--- config.mk ---
export PLATFORM = ihp-sg13g2
export DESIGN_NAME = alu_cmd_ctrl
export DESIGN_NICKNAME = d
export VERILOG_FILES = /design/src/rtl/alu_cmd_ctrl.sv
export SDC_FILE = /design/constraint.sdc
export NUM_CORES = 1
export LEC_CHECK = 0
export ABC_AREA = 0
export BUFFER_PORTS_ARGS = -buffer_cell sg13g2_buf_2
export CORE_UTILIZATION = 54
export DETAILED_ROUTE_END_ITERATION = 8
export PLACE_DENSITY = 0.92
export SYNTH_ARGS = -nofsm -noshare
export SYNTH_HDL_FRONTEND = slang
export SYNTH_SLANG_ARGS = --single-unit
--- constraint.sdc ---
create_clock -name CLK -period 1.65 [get_ports CLK]
set_input_delay 0.0825 -clock CLK [delete_from_list [all_inputs] [get_ports CLK]]
set_output_delay 0.0825 -clock CLK [all_outputs]
set_load 0.01 [all_outputs]
--- src/rtl/alu_cmd_ctrl.sv ---
// UART-to-ALU command sequencer: parses CC/DD frames, fires one ALU_EN pulse,
// waits (bounded) for the result and streams it back LSB-first over the TX handshake.
module alu_cmd_ctrl #(
    parameter int                    DATA_WIDTH  = 8,
    parameter int                    FUN_WIDTH   = 4,
    parameter int                    TIMEOUT     = 15,
    parameter logic [DATA_WIDTH-1:0] CMD_ALU_OP  = 8'hCC,
    parameter logic [DATA_WIDTH-1:0] CMD_ALU_NOP = 8'hDD
) (
    input  logic                    CLK,
    input  logic                    RST,
    input  logic [DATA_WIDTH-1:0]   RX_P_DATA,
    input  logic                    RX_D_VLD,
    input  logic [2*DATA_WIDTH-1:0] ALU_OUT,
    input  logic                    OUT_VALID,
    input  logic                    TX_READY,
    output logic [DATA_WIDTH-1:0]   OP_A,
    output logic [DATA_WIDTH-1:0]   OP_B,
    output logic [FUN_WIDTH-1:0]    ALU_FUN,
    output logic                    ALU_EN,
    output logic [DATA_WIDTH-1:0]   TX_P_DATA,
    output logic                    TX_D_VLD,
    output logic                    ERR
);

    localparam int CNT_W = $clog2(TIMEOUT + 1);

    typedef enum logic [2:0] {
        S_IDLE, S_GET_A, S_GET_B, S_GET_FUN, S_RUN, S_WAIT_RES, S_TX_LSB, S_TX_MSB
    } state_t;

    state_t                    r_state, w_state_nxt;
    logic [DATA_WIDTH-1:0]     r_op_a, w_op_a_nxt;
    logic [DATA_WIDTH-1:0]     r_op_b, w_op_b_nxt;
    logic [FUN_WIDTH-1:0]      r_fun, w_fun_nxt;
    logic                      r_alu_en, w_alu_en_nxt;
    logic [DATA_WIDTH-1:0]     r_tx_data, w_tx_data_nxt;
    logic                      r_tx_vld, w_tx_vld_nxt;
    logic                      r_err, w_err_nxt;
    logic [2*DATA_WIDTH-1:0]   r_result, w_result_nxt;
    logic [CNT_W-1:0]          r_cnt, w_cnt_nxt;

    logic w_tx_acc;
    logic w_timeout;
    logic w_rx_drop;

    assign w_tx_acc  = r_tx_vld && TX_READY;
    assign w_timeout = (r_state == S_WAIT_RES) && (r_cnt == CNT_W'(TIMEOUT - 1));
    assign w_rx_drop = RX_D_VLD && ((r_state == S_RUN) || (r_state == S_WAIT_RES) ||
                                    (r_state == S_TX_LSB) || (r_state == S_TX_MSB));

    always_ff @(posedge CLK or posedge RST) begin
        if (RST) r_state <= S_IDLE;
        else     r_state <= w_state_nxt;
    end

    always_comb begin
        w_state_nxt = r_state;
        case (r_state)
            S_IDLE: begin
                if (RX_D_VLD && (RX_P_DATA == CMD_ALU_OP))       w_state_nxt = S_GET_A;
                else if (RX_D_VLD && (RX_P_DATA == CMD_ALU_NOP)) w_state_nxt = S_GET_FUN;
            end
            S_GET_A:    if (RX_D_VLD) w_state_nxt = S_GET_B;
            S_GET_B:    if (RX_D_VLD) w_state_nxt = S_GET_FUN;
            S_GET_FUN:  if (RX_D_VLD) w_state_nxt = S_RUN;
            S_RUN:      w_state_nxt = S_WAIT_RES;
            // A result arriving on the timeout cycle still takes priority.
            S_WAIT_RES: begin
                if (OUT_VALID)      w_state_nxt = S_TX_LSB;
                else if (w_timeout) w_state_nxt = S_IDLE;
            end
            S_TX_LSB:   if (w_tx_acc) w_state_nxt = S_TX_MSB;
            S_TX_MSB:   if (w_tx_acc) w_state_nxt = S_IDLE;
            default:    w_state_nxt = S_IDLE;
        endcase
    end

    // Next values for the output registers; all ports are driven straight from flops.
    always_comb begin
        w_op_a_nxt    = r_op_a;
        w_op_b_nxt    = r_op_b;
        w_fun_nxt     = r_fun;
        w_alu_en_nxt  = 1'b0;
        w_tx_data_nxt = r_tx_data;
        w_tx_vld_nxt  = r_tx_vld;
        w_err_nxt     = w_rx_drop;
        w_result_nxt  = r_result;
        w_cnt_nxt     = r_cnt;
        case (r_state)
            S_GET_A: if (RX_D_VLD) w_op_a_nxt = RX_P_DATA;
            S_GET_B: if (RX_D_VLD) w_op_b_nxt = RX_P_DATA;
            S_GET_FUN: begin
                if (RX_D_VLD) begin
                    w_fun_nxt    = RX_P_DATA[FUN_WIDTH-1:0];
                    w_alu_en_nxt = 1'b1;
                end
            end
            S_RUN: w_cnt_nxt = '0;
            S_WAIT_RES: begin
                w_cnt_nxt = r_cnt + 1'b1;
                if (OUT_VALID) begin
                    w_result_nxt  = ALU_OUT;
                    w_tx_data_nxt = ALU_OUT[DATA_WIDTH-1:0];
                    w_tx_vld_nxt  = 1'b1;
                end else if (w_timeout) begin
                    w_err_nxt = 1'b1;
                end
            end
            S_TX_LSB: w_tx_data_nxt = w_tx_acc ? r_result[2*DATA_WIDTH-1:DATA_WIDTH]
                                               : r_result[DATA_WIDTH-1:0];
            S_TX_MSB: if (w_tx_acc) w_tx_vld_nxt = 1'b0;
            default: ;
        endcase
    end

    always_ff @(posedge CLK or posedge RST) begin
        if (RST) begin
            r_op_a    <= '0;
            r_op_b    <= '0;
            r_fun     <= '0;
            r_alu_en  <= 1'b0;
            r_tx_data <= '0;
            r_tx_vld  <= 1'b0;
            r_err     <= 1'b0;
            r_result  <= '0;
            r_cnt     <= '0;
        end else begin
            r_op_a    <= w_op_a_nxt;
            r_op_b    <= w_op_b_nxt;
            r_fun     <= w_fun_nxt;
            r_alu_en  <= w_alu_en_nxt;
            r_tx_data <= w_tx_data_nxt;
            r_tx_vld  <= w_tx_vld_nxt;
            r_err     <= w_err_nxt;
            r_result  <= w_result_nxt;
            r_cnt     <= w_cnt_nxt;
        end
    end

    assign OP_A      = r_op_a;
    assign OP_B      = r_op_b;
    assign ALU_FUN   = r_fun;
    assign ALU_EN    = r_alu_en;
    assign TX_P_DATA = r_tx_data;
    assign TX_D_VLD  = r_tx_vld;
    assign ERR       = r_err;

endmodule

--- ihp-sg13g2_excerpts/config.mk ---
# Excerpt of ihp-sg13g2/config.mk
# A value set with ?= is a default, which the design's own settings replace.
export DONT_USE_CELLS += \
sg13g2_lgcp_1 \
sg13g2_sighold \
sg13g2_slgcp_1 \
sg13g2_dfrbp_2
export IO_PLACER_V ?= Metal2
export IO_PLACER_H ?= Metal3
export CORE_MARGIN ?= 17.5
export PLACE_DENSITY ?= 0.65
export MIN_ROUTING_LAYER    ?= Metal2
export MAX_ROUTING_LAYER    ?= Metal5
--- ihp-sg13g2_excerpts/tech.lef ---
# Excerpt of ihp-sg13g2/lef/sg13g2_tech.lef
LAYER Metal1
  TYPE ROUTING ;
  DIRECTION HORIZONTAL ;
  PITCH 0.42 ;
  WIDTH 0.16 ;
END Metal1
LAYER Metal2
  TYPE ROUTING ;
  DIRECTION VERTICAL ;
  PITCH 0.48 ;
  WIDTH 0.20 ;
END Metal2
LAYER Metal3
  TYPE ROUTING ;
  DIRECTION HORIZONTAL ;
  PITCH 0.42 ;
  WIDTH 0.20 ;
END Metal3
LAYER Metal4
  TYPE ROUTING ;
  DIRECTION VERTICAL ;
  PITCH 0.48 ;
  WIDTH 0.20 ;
END Metal4
LAYER Metal5
  TYPE ROUTING ;
  DIRECTION HORIZONTAL ;
  PITCH 0.42 ;
  WIDTH 0.20 ;
END Metal5
# Excerpt of ihp-sg13g2/lef/sg13g2_stdcell.lef
SITE CoreSite
  CLASS CORE ;
  SIZE 0.48 BY 3.78 ;
END CoreSite
--- ihp-sg13g2_excerpts/setRC.tcl ---
# Excerpt of ihp-sg13g2/setRC.tcl
# kohm/um and pF/um, for estimates until the routed wires are extracted.
set_layer_rc -layer Metal2 -resistance 2.53519E-03 -capacitance 1.69121E-04
set_layer_rc -layer Metal3 -resistance 1.54329E-03 -capacitance 1.82832E-04
set_layer_rc -layer Metal4 -resistance 6.31424E-04 -capacitance 1.66454E-04
set_layer_rc -layer Metal5 -resistance 6.84051E-04 -capacitance 8.57431E-05
set_wire_rc -signal -resistance 2.07259E-03 -capacitance 1.73072E-04
set_wire_rc -clock -resistance 2.48603E-03 -capacitance 1.44812E-04
--- ihp-sg13g2_excerpts/cells.lib ---
/* Excerpt of the cell library that the flow read, with its values unchanged. Cells: for some kinds
   of gate, the type with the most instances after synthesis. Some cells of the worst setup path
   after layout are included. Delay tables are given for some arcs of that path, cut to the rows and
   columns near its slews and loads. Where several tables fit an arc's edges, the slowest sets its
   delay; tables that set no delay on this path are left out. Other cells, attributes and tables are
   omitted. */
/* ihp-sg13g2/lib/sg13g2_stdcell_typ_1p20V_25C.lib */
library (sg13g2_stdcell_typ_1p20V_25C) {
  delay_model : table_lookup;
  capacitive_load_unit (1,pf);
  leakage_power_unit : "1pW";
  time_unit : "1ns";
  voltage_unit : "1V";
  input_threshold_pct_fall : 50;
  input_threshold_pct_rise : 50;
  nom_temperature : 25;
  nom_voltage : 1.2;
  output_threshold_pct_fall : 50;
  output_threshold_pct_rise : 50;
  slew_lower_threshold_pct_fall : 20;
  slew_lower_threshold_pct_rise : 20;
  slew_upper_threshold_pct_fall : 80;
  slew_upper_threshold_pct_rise : 80;
  operating_conditions (sg13g2_stdcell_typ_1p20V_25C) {
    process : 1;
    temperature : 25;
    voltage : 1.2;
  }
  lu_table_template (TIMING_DELAY_7x7ds1) {
    variable_1 : input_net_transition;
    variable_2 : total_output_net_capacitance;
  }
  cell (sg13g2_and3_1) {
    area : 12.7008;
    pin (X) {
      direction : "output";
      function : "(A*B*C)";
      timing () {
        related_pin : "C";
        timing_sense : positive_unate;
        timing_type : combinational;
        cell_rise (TIMING_DELAY_7x7ds1) {
          index_1 ("0.0186, 0.0966, 0.174");
          index_2 ("0.0234, 0.039");
          values ( \
            "0.178324, 0.22243", \
            "0.208011, 0.252019", \
            "0.230248, 0.274508" \
          );
        }
      }
    }
    pin (A) {
      direction : "input";
      capacitance : 0.00253572;
    }
    pin (B) {
      direction : "input";
      capacitance : 0.00251441;
    }
    pin (C) {
      direction : "input";
      capacitance : 0.00252248;
    }
  }
  cell (sg13g2_buf_1) {
    area : 7.2576;
    pin (X) {
      direction : "output";
      function : "A";
      timing () {
        related_pin : "A";
        timing_sense : positive_unate;
        timing_type : combinational;
        cell_rise (TIMING_DELAY_7x7ds1) {
          index_1 ("0.0966, 0.174");
          index_2 ("0.039, 0.0648, 0.108");
          values ( \
            "0.192875, 0.26469, 0.385024", \
            "0.214343, 0.286279, 0.406452" \
          );
        }
      }
    }
    pin (A) {
      direction : "input";
      capacitance : 0.00226339;
    }
  }
  cell (sg13g2_dfrbpq_1) {
    area : 48.9888;
    cell_leakage_power : 510.516;
    pin (Q) {
      direction : "output";
      function : "IQ";
      timing () {
        related_pin : "CLK";
        timing_sense : non_unate;
        timing_type : rising_edge;
        cell_rise (TIMING_DELAY_7x7ds1) {
          index_1 ("0.0186, 0.0966, 0.174");
          index_2 ("0.001, 0.0234");
          values ( \
            "0.156312, 0.221556", \
            "0.193883, 0.259702", \
            "0.219552, 0.28525" \
          );
        }
      }
    }
    pin (CLK) {
      direction : "input";
      capacitance : 0.00276968;
    }
    pin (D) {
      direction : "input";
      capacitance : 0.00141962;
    }
    pin (RESET_B) {
      direction : "input";
      capacitance : 0.00508666;
    }
    ff (IQ,IQN) {
      clear : "RESET_B'";
      clocked_on : "CLK";
      next_state : "D";
    }
  }
  cell (sg13g2_mux2_1) {
    area : 18.144;
    cell_leakage_power : 246.339;
    pin (X) {
      direction : "output";
      function : "(!S*A0)+(S*A1)";
      timing () {
        related_pin : "S";
        timing_sense : negative_unate;
        timing_type : combinational;
        when : "(A0 * !A1)";
        cell_fall (TIMING_DELAY_7x7ds1) {
          index_1 ("0.174, 0.3294");
          index_2 ("0.001, 0.0234");
          values ( \
            "0.193266, 0.259153", \
            "0.223782, 0.289763" \
          );
        }
      }
    }
    pin (A0) {
      direction : "input";
      capacitance : 0.00278055;
    }
    pin (A1) {
      direction : "input";
      capacitance : 0.00288461;
    }
    pin (S) {
      direction : "input";
      capacitance : 0.00505031;
    }
  }
  cell (sg13g2_nand2_1) {
    area : 7.2576;
    cell_leakage_power : 81.2456;
    pin (Y) {
      direction : "output";
      function : "!(A*B)";
    }
    pin (A) {
      direction : "input";
      capacitance : 0.00288593;
    }
    pin (B) {
      direction : "input";
      capacitance : 0.00297812;
    }
  }
  cell (sg13g2_nor2b_2) {
    area : 12.7008;
    pin (Y) {
      direction : "output";
      function : "!(A+!B_N)";
      timing () {
        related_pin : "B_N";
        timing_sense : positive_unate;
        timing_type : combinational;
        cell_rise (TIMING_DELAY_7x7ds1) {
          index_1 ("0.0186, 0.0966");
          index_2 ("0.001, 0.0468, 0.078");
          values ( \
            "0.0785573, 0.213982, 0.30378", \
            "0.116584, 0.252127, 0.34221" \
          );
        }
      }
    }
    pin (A) {
      direction : "input";
      capacitance : 0.00567165;
    }
    pin (B_N) {
      direction : "input";
      capacitance : 0.00268047;
    }
  }
}
=== After elaboration in Yosys (flattened, before gate mapping) ===
Index checks and enable logic that the tools add are counted.

* Bits in latches: 0
* Memories kept: 0
* Word-level logic and storage cells: 70
* Input bits: 29
* Output and inout port bits: 31
* Bits in read-only memories: 0
* Memory bits (writable): 0
* Flip-flop bits (word level): 54

* $add $sub $neg: 1
* Multiplexer cells: 22
* Reduce and logical (&&, ||, !) cells: 19
* Magnitude comparators: 0
* Div/mod/pow operators: 0
* Equality and inequality tests: 18
* Multiply operators: 0
* Bitwise operators: 0
* Shifts and indexed selects: 0

{| class="wikitable"
|+ Operators with widths
! cell !! number
|-
| $mux 3 || 9
|-
| $pmux 3 s8 || 1
|-
| $eq 8x8->1 const B || 2
|-
| $mux 8 || 2
|-
| $pmux 8 s2 || 1
|-
| $eq 3x3->1 const B || 4
|-
| $ne 2x2->1 const B || 6
|-
| $reduce_and 2->1 || 5
|-
| $pmux 4 s2 || 1
|-
| $mux 1 || 7
|-
| $reduce_and 7->1 || 1
|-
| $eq 3x2->1 const B || 2
|-
| $ne 3x3->1 const B || 2
|-
| $reduce_bool 2->1 || 3
|-
| $logic_and 1x1->1 || 5
|-
| $add 4x1->4 const B || 1
|-
| $eq 4x4->1 const B || 1
|-
| $eq 3x1->1 const B || 1
|-
| $logic_not 3->1 || 1
|-
| $logic_or 1x1->1 || 3
|-
| $reduce_and 3->1 || 1
|-
| $pmux 1 s2 || 1
|}

=== Longest topological paths before layout ===
* Depth in word-level cells: 8
* Gate-level depth with buffers: 7
* Depth with buffers taken out: 5

=== Worst setup path after synthesis ===
Ideal clock, no wire load.

* Path type: reg2reg
* From: register r_state[1]
* To: register r_result[0]
* Slack: 0.713 ns
* Period minus slack after synthesis: 0.937 ns
* Path buffers: 3
* Required time: 1.528 ns
* Cell stages (with the launch flop): 7
* Setup time: 0.122 ns
* Arrival: 0.816 ns
* Path through: dfrbpq_1 buf_16 nor2b_2 and3_1 buf_8 buf_8 mux2_1

* Word-level cells in the longest chain between the ends: 2

{| class="wikitable"
|+ Ends and longest elaborated chain
! what !! RTL line !! text
|-
| from (decl) || 32 || <nowiki>state_t r_state, w_state_nxt;</nowiki>
|-
| from (signal assigned) || 54 || <nowiki>else r_state <= w_state_nxt;</nowiki>
|-
| $eq 3x3->1 || 90 || <nowiki>case (r_state)</nowiki>
|-
| $reduce_and 2->1 (no source line) || - ||
|-
| to (signal assigned) || 136 || <nowiki>r_result <= w_result_nxt;</nowiki>
|-
| to (decl) || 40 || <nowiki>logic [2*DATA_WIDTH-1:0] r_result, w_result_nxt;</nowiki>
|}

Every way passes these cells.
A chain may end at the register's enable or synchronous reset.

=== Worst setup path after layout ===
* From: register r_state[0]
* To: register r_result[6]

Same word-level chain as after synthesis.

=== The excerpt's cells in the synthesized netlist ===
{| class="wikitable"
|+ Cells by type
! cell type !! number !! area of all instances (um^2)
|-
| dfrbpq_1 || 54 || 2645.4
|-
| mux2_1 || 43 || 780.2
|-
| nand2_1 || 30 || 217.7
|-
| nor2b_2 || 3 || 38.1
|-
| and3_1 || 2 || 25.4
|-
| types not in the excerpt (20) || 68 || 754.4
|-
| all cells || 200 || 4461.2
|}

=== Worst setup path after layout, arc by arc ===
With extracted wires. A load is pins plus wire; the timer also models wire resistance, so a delay can differ from the table's value at that load.

* Path type: reg2reg
* Clock arrival at the launching flip-flop: 0.2300 ns

{| class="wikitable"
|+ Arcs
! cell type !! pins !! transitions !! input wire delay (ns) !! input transition (ns) !! load capacitance (pF) !! cell delay (ns) !! arrival at the output (ns)
|-
| dfrbpq_1 || CLK to Q || rise to rise || 0.0000 || 0.0491 || 0.0201 || 0.2269 || 0.4569
|-
| nor2b_2 || B_N to Y || rise to rise || 0.0001 || 0.0891 || 0.0171 || 0.1605 || 0.6174
|-
| and3_1 || C to X || rise to rise || 0.0001 || 0.0894 || 0.0290 || 0.2210 || 0.8385
|-
| buf_1 || A to X || rise to rise || 0.0004 || 0.1285 || 0.0438 || 0.2145 || 1.0534
|-
| mux2_1 || S to X || rise to fall || 0.0007 || 0.1833 || 0.0055 || 0.2083 || 1.2624
|}

* Arrival: 1.2624 ns
* Required time: 1.7633 ns
* Slack: 0.5009 ns

==> metrics <==
status finished clean; Worst-path clk slew 0.05 ns; cts repair resizes 0; floorplan row count 23; crit path DAT around 1.3 ns; Filler cells about 370; Hold Buf Count CTS 2; Die Width around 130 um; Post-Syn Area roughly 0.0045 mm^2; share of the synthesized area in the top cell type 59.3%; Placement Setup Slack ~0.51 ns; Total Die Area approximately 0.016 mm^2; worst skew pair latency 0.23 ns; setup repair after global routing missed its margin false; Final period util approximately 70%; RD Place Congestion about 0.52; Critical Path Max Stage Delay 0.23 ns; type of the tightest min-delay check in -> reg; CP max FO 8; TritonCTS Sinks 54; diodes inserted 0; drt pass-1 iters 4; crit path buf inv count 1; clock share of power 10.1%; largest net degree at the start of global routing 9; first-pass GRT wire length roughly 12000 um; dpl cells between 200 and 300; Max Clk Rate 870 MHz; initial antenna violation count 0; Avg Vias per Cell ~5.9; Design Power approximately 4.7 mW; CP Capture Type flip-flop; IO buf count 59; clock skew 0.00323 ns; Worst R2R Setup Slack approximately 0.5 ns; Syn Area/Cell ~22 um^2; CTS max path bufs 2; core area just under 0.008 mm^2; Cell Count, Final, Fillers Out 286; Yosys cell types 25; # IOs 60; total CTS buffers 9; total grt overflow 0; internal power around 3.6 mW; Leakage ~200 nW; final instance area between 0.005 and 0.006 mm^2; via count 1685; WS Path Type reg -> reg; placed cell area roughly 0.0049 mm^2; max-slew violation count 0; hold_ws around 0.026 ns; area grow syn2layout 16.1%; final worst-path setup slack about 0.50 ns; worst-path cell chain nor2b_2, and3_1, buf_1, mux2_1; share of layout cells above drive strength 1 between 20 and 30%; synth warn 1; Worst EP required 1.76 ns; Power Density ~900 mW/mm^2; fraction of power consumed by sequential logic around 62%; Metal4 wire len around 160 um; Die Height 126 um; CP max-delay cell dfrbpq_1; Peak VDD IR between 10000 and 15000 uV; post-CTS setup buffer count 0; post-detailed-route count of antenna-violating nets 0; tap cells 0; FF+latch count, synth between 50 and 60; Slew @ Worst Pin between 0.2 and 0.25 ns; CTS tree built; Final Critical Period approximately 1.1 ns; Worst Setup Start Kind flip-flop; Max transition margin approximately nine tenths; sequential share of the synthesized area 59.3%; WL per Instance 26.8 um; DR iter-0 viols 100; max-fanout violation count 0; number of remaining DRC errors 0; DRT Wirelength around 7700 um; Layout Utilization approximately 66%; Setup violations, final 0; Final Hold Vio Count 0; Total GRT Usage a little under 7%; switching share of power between 20% and 30%; top post-synthesis cells by area dfrbpq_1, mux2_1, nand2_1; Final #Nets about 320; Total Neg Setup Slack 0 ns; Mapped Cells 200; CP top delay family simple AND/OR/NAND/NOR gates; root buffer cell buf_4; vias in the first global route ~1800; CTS H-Tree Depth 3; Initial Util a little under three fifths; switching power ~1.1 mW; max-cap viol count 0; Mapped Nets roughly 230; post-synth top area cell dfrbpq_1; hpwl dp about 6000 um; Metal2 wire length between 4000 and 5000 um; Comb power frac between 20% and 30%; DR WL Metal3 approximately 3400 um
## cell type report
class	instances	area (um^2)	share of cell area (%)
multi-input combinational	129	1580	30.5
clock inverter	2	10.9	0.210
sequential	54	2650	51.1
inverter	9	49.0	0.945
clock buffer	9	131	2.52
timing repair buffer	83	766	14.8
## routing by layer
| metal | GRT usage [%] | share of wire [%] |
|---|---|---|
| Metal5 | 0 | 0 |
| Metal4 | 0 | 2.1 |
| Metal3 | 11.0 | 44 |
| Metal2 | 17.3 | 53 |
## worst min-delay path, stage by stage
cell     delay [ns]
buf_2          0.07
nand2_1        0.04
nand2_1        0.04
## state kept, by name, indices dropped and copies added, names as in the netlist, 3 cells and up
| name | flops |
|---|---|
| ALU_FUN | 4 |
| r_cnt | 4 |
| OP_B | 8 |
| TX_P_DATA | 8 |
| OP_A | 8 |
| r_state | 3 |
| r_result | 16 |
## worst paths after layout
path | from | to | cells after the start
min in group asynchronous | RST | r_result[12]$_DFFE_PP0P_ | 2
setup / recovery | r_state[0]$_DFFE_PP0P_ | r_result[6]$_DFFE_PP0P_ | 4
max in group asynchronous | RST | OP_A[5]$_DFFE_PP0P_ | 4
hold / removal | ALU_OUT[6] | TX_P_DATA[6]$_DFFE_PP0P_ | 3
setup reg to reg | r_state[0]$_DFFE_PP0P_ | r_result[6]$_DFFE_PP0P_ | 4
hold reg to reg | OP_A[7]$_DFFE_PP0P_ | OP_A[7]$_DFFE_PP0P_ | 2
## cells in the final DEF, fill, tap and decap left out
master	n
buf_2	60
dfrbpq_1	54
mux2_1	43
nand2_1	30
buf_1	17
inv_1	11
a22oi_1	11
o21ai_1	10
buf_4	9
dlygate4sd3_1	6
nor3_1	5
nor2_1	4
nor2b_2	3
a21oi_1	3
nand3_1	3
and2_1	3
and3_1	2
nand2_2	2
nand2b_2	2
nor2_2	2
a21o_1	2
nand2b_1	1
nor4_2	1
nor2b_1	1
xor2_1	1
## Yosys cell counts, drive strengths merged
cell type / number
a21o: 2
a21oi: 3
a22oi: 11
and2: 3
and3: 2
buf: 8
dfrbpq: 54
inv: 9
mux2: 43
nand2: 32
nand2b: 3
nand3: 3
nor2: 6
nor2b: 4
nor3: 5
nor4: 1
o21ai: 10
xor2: 1
## power by group through the flow
stage / clock network (mW) / registers, mW / logic [mW]
4_1_cts: 0.488 / 2.87 / 1.33
5_1_grt: 0.536 / 2.91 / 1.46
2_1_floorplan: 0 / 2.89 / 0.927
6_report: 0.469 / 2.86 / 1.32
3_5_place_dp: 0 / 2.88 / 1.34
3_3_place_gp: 0 / 2.87 / 1.27
## cells by family after synthesis
family,after synthesis,share of synthesized area [%]
buffers and inverters,17,5.29
xor gates and xnor gates,1,0.325
AOI/OAI and AO/OA,26,5.89
DFF,54,59.3
and+or+nand+nor,59,11.7
muxes,43,17.5
No activity file was read; power rests on OpenSTA's default activity.
